**config.mk**
```make
export PLATFORM = ihp-sg13g2
export DESIGN_NAME = fifo_pkt_streamer
export DESIGN_NICKNAME = d
export VERILOG_FILES = /design/src/rtl/fifo_pkt_streamer.sv
export SDC_FILE = /design/constraint.sdc
export NUM_CORES = 1
export LEC_CHECK = 0
export ABC_AREA = 1
export BUFFER_PORTS_ARGS = -buffer_cell sg13g2_buf_2
export CORE_MARGIN = 25
export CORE_UTILIZATION = 30
export DETAILED_ROUTE_END_ITERATION = 16
export PLACE_DENSITY = 0.54
export SLEW_MARGIN = 5
export SYNTH_ARGS = -nofsm -noshare
export SYNTH_HDL_FRONTEND = slang
export SYNTH_SLANG_ARGS = --single-unit
```
**constraint.sdc**
```tcl
create_clock -name clk -period 3.55 [get_ports clk]
set_input_delay 0.1775 -clock clk [delete_from_list [all_inputs] [get_ports clk]]
set_output_delay 0.1775 -clock clk [all_outputs]
set_load 0.05 [all_outputs]
```
**src/rtl/fifo_pkt_streamer.sv**
```systemverilog
// FWFT FIFO consumer: re-emits words as a registered valid/ready stream
// through a 2-entry skid buffer, framing packets of PKT_LEN beats.
module fifo_pkt_streamer #(
  parameter int DATA_WIDTH = 8,
  parameter int PKT_LEN    = 16,
  parameter int CNT_WIDTH  = 16
) (
  input  logic                  clk,
  input  logic                  rst_n,
  input  logic                  clr,
  input  logic [DATA_WIDTH-1:0] fifo_dout,
  input  logic                  fifo_empty,
  output logic                  fifo_rd_en,
  output logic                  m_valid,
  input  logic                  m_ready,
  output logic [DATA_WIDTH-1:0] m_data,
  output logic                  m_last,
  output logic                  pkt_done,
  output logic [CNT_WIDTH-1:0]  pkt_cnt
);

  localparam int BW = (PKT_LEN > 1) ? $clog2(PKT_LEN) : 1;
  localparam logic [BW-1:0] LAST_BEAT = BW'(PKT_LEN - 1);

  typedef enum logic [1:0] {
    S_EMPTY,
    S_ONE,
    S_TWO
  } state_t;

  state_t state, state_nxt;

  logic                  load;
  logic                  pop;
  logic                  tag_last;
  logic [BW-1:0]         beat_cnt;
  logic [DATA_WIDTH-1:0] skid_data;
  logic                  skid_last;
  logic                  out_ld_fifo;
  logic                  out_ld_skid;
  logic                  skid_ld;

  // rd_en depends only on registered state, never on m_ready
  assign load       = ~fifo_empty & (state != S_TWO) & ~clr;
  assign fifo_rd_en = load;
  assign m_valid    = (state != S_EMPTY);
  assign pop        = m_valid & m_ready;
  assign tag_last   = (beat_cnt == LAST_BEAT);

  always_ff @(posedge clk or negedge rst_n) begin
    if (!rst_n) begin
      state <= S_EMPTY;
    end else begin
      state <= state_nxt;
    end
  end

  always_comb begin
    state_nxt   = state;
    out_ld_fifo = 1'b0;
    out_ld_skid = 1'b0;
    skid_ld     = 1'b0;
    if (clr) begin
      state_nxt = S_EMPTY;
    end else begin
      unique case (state)
        S_EMPTY: begin
          if (load) begin
            state_nxt   = S_ONE;
            out_ld_fifo = 1'b1;
          end
        end
        S_ONE: begin
          if (load && pop) begin
            out_ld_fifo = 1'b1;
          end else if (load) begin
            state_nxt = S_TWO;
            skid_ld   = 1'b1;
          end else if (pop) begin
            state_nxt = S_EMPTY;
          end
        end
        S_TWO: begin
          if (pop) begin
            state_nxt   = S_ONE;
            out_ld_skid = 1'b1;
          end
        end
        default: state_nxt = S_EMPTY;
      endcase
    end
  end

  always_ff @(posedge clk or negedge rst_n) begin
    if (!rst_n) begin
      beat_cnt <= '0;
    end else if (clr) begin
      beat_cnt <= '0;
    end else if (load) begin
      beat_cnt <= tag_last ? '0 : beat_cnt + BW'(1);
    end
  end

  always_ff @(posedge clk or negedge rst_n) begin
    if (!rst_n) begin
      m_data    <= '0;
      m_last    <= 1'b0;
      skid_data <= '0;
      skid_last <= 1'b0;
    end else if (clr) begin
      m_last    <= 1'b0;
      skid_last <= 1'b0;
    end else begin
      if (out_ld_fifo) begin
        m_data <= fifo_dout;
        m_last <= tag_last;
      end else if (out_ld_skid) begin
        m_data <= skid_data;
        m_last <= skid_last;
      end
      if (skid_ld) begin
        skid_data <= fifo_dout;
        skid_last <= tag_last;
      end
    end
  end

  always_ff @(posedge clk or negedge rst_n) begin
    if (!rst_n) begin
      pkt_done <= 1'b0;
      pkt_cnt  <= '0;
    end else if (clr) begin
      pkt_done <= 1'b0;
      pkt_cnt  <= '0;
    end else begin
      pkt_done <= pop & m_last;
      if (pop && m_last) begin
        pkt_cnt <= pkt_cnt + CNT_WIDTH'(1);
      end
    end
  end

endmodule

```
; Word-level counts from Yosys, hierarchy flattened
; Index checks and enable logic that the tools add are counted.
[word_totals]
ff_bits = 41
latch_bits = 0
ramBits = 0
mem_bits_ro = 0
input_bits = 13
output_inout_bits = 28
mem_count = 0
[classes]
n_addsub = 2
n_mul = 0
div = 0
order_cmp = 0
n_eq_ne = 8
shift = 0
muxes = 30
bitwise = 6
n_reduce_logical = 12
[ops]
columns = operator, n
row1 = two-way mux 16 bit, 2
row2 = adder 16 x 1 -> 16 bit (second input constant), 1
row3 = two-way mux 8 bit, 2
row4 = two-way mux 1 bit, 15
row5 = two-way mux 2 bit, 6
row6 = two-way mux 4 bit, 3
row7 = nonzero test 2 bit, 5
row8 = inequality test 3 bit (second input constant), 3
row9 = one-hot mux 2 bit (3 select lines), 1
row10 = adder 4 x 1 -> 4 bit (second input constant), 1
row11 = AND 1 bit, 4
row12 = equality test 4 bit (second input constant), 1
row13 = inequality test 4 bit (second input constant), 1
row14 = AND reduction 2 bit, 2
row15 = AND reduction 4 bit, 1
row16 = nonzero test 3 bit, 1
row17 = equality test 2 x 1 -> 1 bit (second input constant), 1
row18 = equality test 2 bit (second input constant), 1
row19 = logical AND 1 bit, 2
row20 = zero test 2 bit, 1
row21 = inequality test 2 bit (second input constant), 1
row22 = NOT 1 bit, 2
row23 = one-hot mux 1 bit (2 select lines), 1

; Longest topological paths before layout
; Gate-level depths: netlist (run 1).
[logic_depth]
word_depth = 9
ltp_mapped = 9

; Worst setup path after synthesis (run 1)
; OpenSTA, ideal clock, no wires.
[synth_path]
path_type = reg2reg
startpoint = register pkt_cnt[0]
endpoint = register pkt_cnt[15]
setup_ps = 120
arrival_ps = 1399
t_required_ps = 3430
path_slack_ps = 2031
stages_incl_launch_ff = 10
n_path_buf = 0
synth_period_minus_slack_ps = 1519
path_cell_list = dfrbpq_1 > nand2_2 > nor3_2 > nand4_1 > nor3_2 > nand4_1 > nor3_2 > nand3_1 > nand2b_2 > nor2b_2
[synth_via]
elab_chain_cells = 3
[synth_rtl]
columns = element, line_no
row1 = from (decl), 19  ; output logic [CNT_WIDTH-1:0] pkt_cnt
row2 = from (signal assigned), 138  ; pkt_cnt <= pkt_cnt + CNT_WIDTH'(1);
row3 = adder 16 x 1 -> 16 bit, 138
row4 = two-way mux 16 bit, 137  ; if (pop && m_last) begin
row5 = two-way mux 16 bit, 132  ; end else if (clr) begin
; Every way passes these cells. The select of a mux whose other input is x is not followed.
; A chain may end at the register's enable or synchronous reset.

; Final worst setup path (run 1)
; Same ends and word-level chain as after synthesis.

==> results of run 1 <==
==> cell type report <==
class                   count  area, µm²
clock buffers               9        131
clock inverters             7       38.1
fillers                   712       6820
inverters                  31        171
multi-input cells         124       1210
flip-flops and latches     41       2010
repair buffers             51        443
==> logic make-up after synthesis <==
kind of cell | after synthesis | share of synthesized area
simple gates | 68 | 0.178
flops | 41 | 0.587
mux | 8 | 0.0424
compound gates | 48 | 0.134
buf+inv | 35 | 0.0583
==> worst min-delay path by stage <==
stage,slack [ns],startpoint,depth (start not counted),endpoint
after floorplan,0.26,beat_cnt[3]$_DFFE_PN0P_,1,beat_cnt[3]$_DFFE_PN0P_
after global routing,0.08,clr,2,m_last$_DFFE_PN0P_
after global placement,0.28,beat_cnt[1]$_DFFE_PN0P_,2,beat_cnt[1]$_DFFE_PN0P_
final,0.10,clr,2,m_last$_DFFE_PN0P_
after detailed placement,0.29,beat_cnt[3]$_DFFE_PN0P_,1,beat_cnt[3]$_DFFE_PN0P_
after CTS,0.09,clr,2,m_last$_DFFE_PN0P_
==> power breakdown <==
part	total [µW]	switching (µW)	internal (µW)
Clock	205	105	99.0
Sequential	736	21.9	714
Combinational	135	85.6	49.6
Total	1080	213	863
==> layout by cell type, fill, tap and decap left out, drive strengths merged <==
| master | instances |
|---|---|
| buf | 60 |
| dfrbpq | 41 |
| inv | 38 |
| o21ai | 23 |
| nor2 | 19 |
| nand2 | 18 |
| a21oi | 15 |
| nor3 | 12 |
| a22oi | 8 |
| mux2 | 8 |
| nand3 | 6 |
| nand4 | 4 |
| and2 | 3 |
| and3 | 2 |
| nand2b | 2 |
| nand3b | 1 |
| a21o | 1 |
| a221oi | 1 |
| nor2b | 1 |
==> worst register-to-register path: cells and delay by family (launching register included) <==
family,cells,stage delay (ns)
simple gates,9,1.18
flops,1,0.22
==> sequential cells by signal, indices dropped and copies added, names as in the netlist <==
signal and count:
pkt_cnt 16, m_data 8, skid_data 8, beat_cnt 4, state 2, m_last 1
pkt_done 1, skid_last 1
==> routing by layer <==
metal	GRT usage	vias up	part of all wire
Metal1	-	826	-
Metal2	0.0995	689	0.55
Metal3	0.0600	9	0.45
Metal4	0	0	0.0086
Metal5	0	-	0
==> metrics by stage <==
stage / setup slack (ns) / hold WS [ns] / power [µW] / cell area [µm²] / util
detailed placement: 2.03 / 0.286 / 882 / 3840 / 0.354
global route: 1.80 / 0.0829 / 1130 / 4000 / 0.370
CTS: 2.01 / 0.0937 / 1090 / 4000 / 0.370
floorplan: 2.03 / 0.263 / 833 / 3420 / -
finish: 2.02 / 0.103 / 1080 / 4000 / 0.370
global placement: 2.10 / 0.280 / 881 / 3840 / 0.354
==> flow_metrics.tcl, run 1 <==
set metrics [dict create \
    crit_buf_inv 0 \
    die_w_um 157 \
    worst_pin_slew_ns 0.238 \
    wl_metal3_um 2940 \
    viasPerCell 5.79 \
    cts_buffers 9 \
    dieArea_mm2 0.0246 \
    synth_nets 213 \
    outcome "finished clean" \
    core_area_mm2 0.0108 \
    cp_data_required_time_ns 3.65 \
    drv_cap 0 \
    path_delay_family "simple AND/OR/NAND/NOR gates" \
    fin_crit_ns 1.53 \
    dp_cells 247 \
    crit_top_cell "nor3_2" \
    grt_usage 0.0387 \
    grt_antenna_before_repair 0 \
    avgSynthCellArea_um2 17.1 \
    drc 0 \
    clock_latency_ns 0.22 \
    cp_max_fo 4 \
    setup_viol 0 \
    syn_to_final_growth_pct 17.0 \
    maxSlewHeadroom 0.905 \
    cts_setup_buffers 0 \
    synth_cell_types 23 \
    postCtsResizedCells 0 \
    wl_metal2_um 3600 \
    ant_nets 0 \
    place.gp.congestion 0.482 \
    synth_common_cells "41 x dfrbpq_1, 30 x inv_1, 23 x o21ai_1, 19 x nor2_1, 17 x nand2_1" \
    place_hpwl_um 5110 \
    syn_inst 200 \
    maxSlewViolCount 0 \
    crit_start "pkt_cnt[0]$_DFFE_PN0P_" \
    synth.ff_latch_count 41 \
    die_h_um 157 \
    grt.overflow.total 0 \
    finalWirelength_um 6600 \
    yosys.area.top_type "dfrbpq_1" \
    synthTopCellsByArea "dfrbpq_1 59%, o21ai_1 6.1%, inv_1 4.8%" \
    ys.flop_type "dfrbpq_1" \
    synth_top_area_frac 0.587 \
    cpMaxStageDelayCell "nand4_1" \
    grt_max_degree 9 \
    synth_area_mm2 0.00342 \
    ys_warn_count 1 \
    seq_area_frac_synth 0.587 \
    stdcell_count 263 \
    port-buffer-count 40 \
    rows 27 \
    dr_total_vias 1524 \
    worstSetupPathType "reg2reg" \
    cp.depth 9 \
    power_density_mw_per_mm2 269 \
    end_kind "register" \
    hp-class "in2reg" \
    start_kind "register" \
    tap_cells 0 \
    layout-drive-gt1-share 0.217 \
    critical_path.endpoint "pkt_cnt[15]$_DFFE_PN0P_" \
    drtPass1Iterations 4 \
    worstPathArrival_ns 1.63 \
    fin_skew_ns 0.00375 \
    clock_sinks 41 \
    vdd_drop_max_uv 2650 \
    rr_startpoint "pkt_cnt[0]$_DFFE_PN0P_" \
    cts.path.max_buffers 2 \
    nNetsFinal 271 \
    tns_ns 0 \
    antennaDiodeCount 0 \
    grt_pass1_vias 1674 \
    leakage_uw 0.441 \
    cp_slowest_stage_delay_ns 0.23 \
    clk_pin_slew_worst_paths_ns 0.04 \
    reg2reg_to "pkt_cnt[15]$_DFFE_PN0P_" \
    tritoncts "done" \
    rsz0062_at_grt "no" \
    hold_violations 0 \
    first_iter_violations 47 \
    fmax_mhz 655 \
    wl_per_cell_um 25.1 \
    ios 41 \
    yosysMostFrequentCell "dfrbpq_1" \
    drv_fanout 0 \
    grt_pass1_wl_um 10300 \
    h-tree-depth 3 \
    path_cells "nand2_2, nor3_2, nand4_1, nor3_2, nand4_1, nor3_2, nand3_1, nand2b_2, nor2b_2" \
    reg2reg_depth 9 \
    r2r_slack_ns 2.02 \
    initial_core_util 0.316 \
    post-route-period-util 0.430 \
    hold_buffers 0 \
    root_buffer "buf_4" \
    wl_metal4_um 57 \
]
No activity file was read; power rests on OpenSTA's default activity.
==> run 2, diff against run 1 <==
- PLACE_DENSITY: 0.54 -> 0.56
- clock period: 3.55 -> 1.36 ns (I/O delays scaled with it)
==> run 2 against run 1 <==
Against the previous run:
- worst setup slack worse by 2.0 ns
- largest power group unchanged
- power grew to 2.6 times the previous value
- non-clock buffer count is 12 higher
- critical endpoint unchanged
- routed wire length is 0.62% lower
==> flow_metrics.tcl, run 2 (synthesis gave the netlist of run 1 again) <==
set metrics [dict create \
    outcome "finished clean" \
    dieArea_mm2 0.0246 \
    maxSlewHeadroom 0.907 \
    worstPathArrival_ns 1.44 \
    drc 0 \
    end_kind "register" \
    cp_max_fo 4 \
    drv_cap 0 \
    grt_max_degree 9 \
    post-route-period-util 0.977 \
    clock_sinks 41 \
    fill_cells 725 \
    grt_usage 0.0377 \
    worst_pin_slew_ns 0.233 \
    dp_slack_ns 0.0110 \
    root_buffer "buf_4" \
    grt_antenna_before_repair 0 \
    grt.overflow.total 0 \
    largest_register "pkt_cnt" \
    dr_total_vias 1554 \
    leakage_uw 0.429 \
    nNetsFinal 283 \
    hp-class "in2reg" \
    place.gp.congestion 0.479 \
    hold_violations 0 \
    die_h_um 157 \
    layout-drive-gt1-share 0.236 \
    largest_reg_flops 16 \
    port-buffer-count 40 \
    maxSlewViolCount 0 \
    cts.path.max_buffers 2 \
    whs_ns 0.0407 \
    clk_pin_slew_worst_paths_ns 0.04 \
    reg_top3 "pkt_cnt x16, m_data x8, skid_data x8" \
    ant_nets 0 \
    syn_to_final_growth_pct 20.7 \
    wl_per_cell_um 23.8 \
    place_hpwl_um 5030 \
    setup_viol 0 \
    worstSetupPathType "reg2reg" \
    fmax_mhz 752 \
    fin_skew_ns 0.00429 \
    tap_cells 0 \
    fin_crit_ns 1.33 \
    drv_fanout 0 \
    grt_pass1_wl_um 10100 \
    core_area_mm2 0.0108 \
    ff_latch_area_mm2 0.00202 \
    rsz0062_at_grt "yes" \
    finalWirelength_um 6560 \
    vdd_drop_max_uv 6840 \
    multi_input_area_mm2 0.00122 \
    cp_data_required_time_ns 1.47 \
    clock_latency_ns 0.22 \
    h-tree-depth 3 \
    viasPerCell 5.65 \
    drtPass1Iterations 4 \
    final_cell_mix "41 x buf_2, 37 x dfrbpq_1, 36 x inv_1, 23 x o21ai_1, 20 x buf_1" \
    final_common_cell "buf_2" \
    rows 27 \
    ios 41 \
    antennaDiodeCount 0 \
    power_density_mw_per_mm2 683 \
    initial_core_util 0.316 \
    cts_buffers 9 \
    tritoncts "done" \
    tns_ns 0 \
    die_w_um 157 \
    start_kind "register" \
    setup_ws_ns 0.0308 \
    grt_pass1_vias 1603 \
    first_iter_violations 55 \
]
[run 2: what timing repair did]
action | 4_1_cts | 5_1_grt
setup buffers | 0 | 7
hold buffers | 1 | 0
gates resized for setup | 0 | 2
hold endpoints to repair | 1 | 0
endpoints found under the setup margin | 0 | 5
[run 2: area by class of cell]
class | instances | share of cell area
Inverter | 31 | 0.0417
Sequential cell | 41 | 0.488
Clock inverter | 7 | 0.00922
Multi-Input combinational cell | 124 | 0.295
Clock buffer | 9 | 0.0316
Timing Repair Buffer | 63 | 0.135
[run 2: metal layers]
layer | routed length [µm] | global-route usage | up-vias
Metal5 | 0 | 0 | -
Metal4 | 76 | 0 | 0
Metal3 | 2710 | 0.0549 | 18
Metal2 | 3770 | 0.101 | 686
Metal1 | - | - | 850
[run 2: where the power goes]
group          total [µW]  switching, µW  internal, µW
combinational         357            222           134
clock                 541            282           259
sequential           1920           59.9          1860
[run 2: final timing paths]
path	startpoint	end	slack, ns	cells after the start
setup / recovery	pkt_cnt[0]$_DFFE_PN0P_	pkt_cnt[15]$_DFFE_PN0P_	0.03	9
max in group asynchronous	rst_n	pkt_cnt[9]$_DFFE_PN0P_	0.90	3
hold reg to reg	beat_cnt[3]$_DFFE_PN0P_	beat_cnt[3]$_DFFE_PN0P_	0.29	1
min in group asynchronous	rst_n	m_data[5]$_DFFE_PN0P_	0.07	1
hold / removal	fifo_dout[4]	skid_data[4]$_DFFE_PN0P_	0.04	2
setup reg to reg	pkt_cnt[0]$_DFFE_PN0P_	pkt_cnt[15]$_DFFE_PN0P_	0.03	9
[run 2: critical path: stages (launching register included)]
cell,delay (ns)
dfrbpq_2,0.20
nand2_2,0.07
nor3_2,0.11
nand4_1,0.16
nor3_2,0.11
nand4_1,0.16
nor3_2,0.13
nand3_1,0.13
nand2b_2,0.05
nor2b_2,0.09
[run 2: per-stage QoR]
stage / instances / util / power [µW] / cell area, µm²
CTS: 268 / 0.376 / 2850 / 4080
global placement: 251 / 0.359 / 2300 / 3890
floorplan: 200 / - / 2170 / 3430
detailed placement: 251 / 0.359 / 2310 / 3890
global route: 275 / 0.382 / 2940 / 4130
finish: 275 / 0.382 / 2820 / 4130
==> run 3, diff against run 2 <==
- CORE_ASPECT_RATIO: not set -> 0.75
- CTS_BUF_LIST: not set -> sg13g2_buf_4
==> run 3 against run 2 <==
Against the previous run:
- critical path type unchanged
- first-iteration DRC count increased by 5.5%
- worst setup slack got worse by 0.036 ns
- power increased by 0.57%
- sequential power about the same
- clock power increased by 3%
- routed wire length increased by 5.4%
- sequential share of layout area decreased by 0.84 points
- the flow now finishes with violations (setup timing)
- core utilization decreased by 0.45 points
- critical path depth unchanged
==> flow_metrics.tcl, run 3 (synthesis gave the netlist of run 1 again) <==
set metrics [dict create \
    clk_pin_slew_worst_paths_ns 0.05 \
    dp_cells 255 \
    p_sw_frac 0.204 \
    stdcell_count 285 \
    power_frac_comb 0.127 \
    reg_top3 "pkt_cnt x16, m_data x8, skid_data x8" \
    setup_viol 1 \
    grt_usage 0.0383 \
    hold_violations 0 \
    wl_per_cell_um 24.2 \
    hp-class "in2async" \
    post-route-period-util 1.00 \
    port-buffer-count 40 \
    viasPerCell 5.75 \
    worst_pin_slew_ns 0.218 \
    cp_max_fo 3 \
    grt.overflow.total 0 \
    grt_pass1_vias 1677 \
    maxSlewViolCount 0 \
    drv_fanout 0 \
    internal_power_uw 2260 \
    setup_ws_ns -0.00531 \
    ios 41 \
    clock_sinks 41 \
    cts.path.max_buffers 2 \
    grt_max_degree 9 \
    wl_metal4_um 52 \
    wl_metal3_um 3240 \
    initial_core_util 0.307 \
    end_kind "register" \
    outcome "finished with violations" \
    tritoncts "done" \
    grt_pass1_wl_um 10700 \
    final_cell_mix "46 x buf_2, 37 x dfrbpq_1, 36 x inv_1, 26 x buf_1, 23 x o21ai_1" \
    worstPathArrival_ns 1.48 \
    violations "setup timing" \
    dr_total_vias 1638 \
    rows 24 \
    power_switching_uw 580 \
    clock_latency_ns 0.23 \
    fill_cells 734 \
    finalWirelength_um 6910 \
    die_w_um 173 \
    cts_buffers 9 \
    first_iter_violations 58 \
    fin_crit_ns 1.37 \
    core_area_mm2 0.0111 \
    power_density_mw_per_mm2 675 \
    p_clk_frac 0.196 \
    grt_antenna_before_repair 0 \
    start_kind "register" \
    fin_skew_ns 0.00398 \
    largest_register "pkt_cnt" \
    place.gp.congestion 0.476 \
    ant_nets 0 \
    h-tree-depth 3 \
    final_common_cell "buf_2" \
    tns_ns -0.00531 \
    seqPwrFrac 0.677 \
    largest_reg_flops 16 \
    drc 0 \
    rsz0062_at_grt "yes" \
    layout-drive-gt1-share 0.246 \
    cp_data_required_time_ns 1.47 \
    wl_metal2_um 3610 \
    root_buffer "buf_4" \
    place_hpwl_um 5280 \
    syn_to_final_growth_pct 22.9 \
    vdd_drop_max_uv 5020 \
    die_h_um 142 \
    maxSlewHeadroom 0.913 \
    antennaDiodeCount 0 \
    whs_ns 0.0327 \
    drtPass1Iterations 4 \
    worstSetupPathType "reg2reg" \
    dieArea_mm2 0.0247 \
    fmax_mhz 732 \
    leakage_uw 0.447 \
    tap_cells 0 \
    nNetsFinal 293 \
    drv_cap 0 \
]
run 3: changes by cell type in the layout (fill, tap and decap cells not counted), sizes merged:
cell / before / now
buf: 71 / 81
run 3: what timing repair did:
action,CTS,global route
hold endpoints to repair,1,0
hold buffers,1,0
pin swaps,1,5
endpoints found under the setup margin,1,5
resized for setup,0,4
setup buffers,2,11
run 3: per-stage QoR:
step                utilization  total power [µW]  instance area, µm²  setup WS, ns
detailed placement        0.351              2310                3910       -0.0234
CTS                       0.369              2860                4110       -0.0254
global placement          0.351              2300                3910        0.0643
finish                    0.377              2840                4200      -0.00531
global route              0.377              2960                4200        -0.163
floorplan                     -              2170                3430       -0.0616
run 3: critical path: stages (launching register included):
cell      delay (ns)
dfrbpq_2        0.20
nand2_2         0.07
nor3_2          0.12
nand4_1         0.16
nor3_2          0.13
nand4_1         0.16
nor3_2          0.13
nand3_1         0.14
nand2b_2        0.05
nor2b_2         0.09
run 3: final cells by class:
cell class | instances | area [µm²] | area share
sequential | 41 | 2020 | 0.480
multi-input combinational | 124 | 1220 | 0.291
timing repair buffer | 73 | 622 | 0.148
inverter | 31 | 172 | 0.0410
clock buffer | 9 | 131 | 0.0311
clock inverter | 7 | 38.1 | 0.00906
run 3: worst paths after layout:
| path | startpoint | end | slack [ns] | cells after the start |
|---|---|---|---|---|
| min reg2reg | beat_cnt[3]$_DFFE_PN0P_ | beat_cnt[3]$_DFFE_PN0P_ | 0.29 | 1 |
| max reg2reg | pkt_cnt[1]$_DFFE_PN0P_ | pkt_cnt[15]$_DFFE_PN0P_ | -0.005 | 9 |
| min | rst_n | m_data[0]$_DFFE_PN0P_ | 0.03 | 1 |
| max in group asynchronous | rst_n | beat_cnt[3]$_DFFE_PN0P_ | 0.89 | 3 |
| min in group clk | fifo_dout[0] | skid_data[0]$_DFFE_PN0P_ | 0.03 | 2 |
| max | pkt_cnt[1]$_DFFE_PN0P_ | pkt_cnt[15]$_DFFE_PN0P_ | -0.005 | 9 |
run 3: metal layers:
metal | vias to the layer above | share of wire | GRT usage
Metal1 | 869 | - | -
Metal2 | 751 | 0.52 | 0.0923
Metal3 | 18 | 0.47 | 0.0646
Metal4 | 0 | 0.0075 | 0
Metal5 | - | 0 | 0
run 3: power by group through the flow:
stage                     Sequential [µW]  Combinational [µW]  Clock, µW
final                                1920                 361        556
after global routing                 1930                 397        626
after CTS                            1920                 368        574
after detailed placement             1940                 364          0
after global placement               1940                 361          0
after floorplan                      2030                 149          0
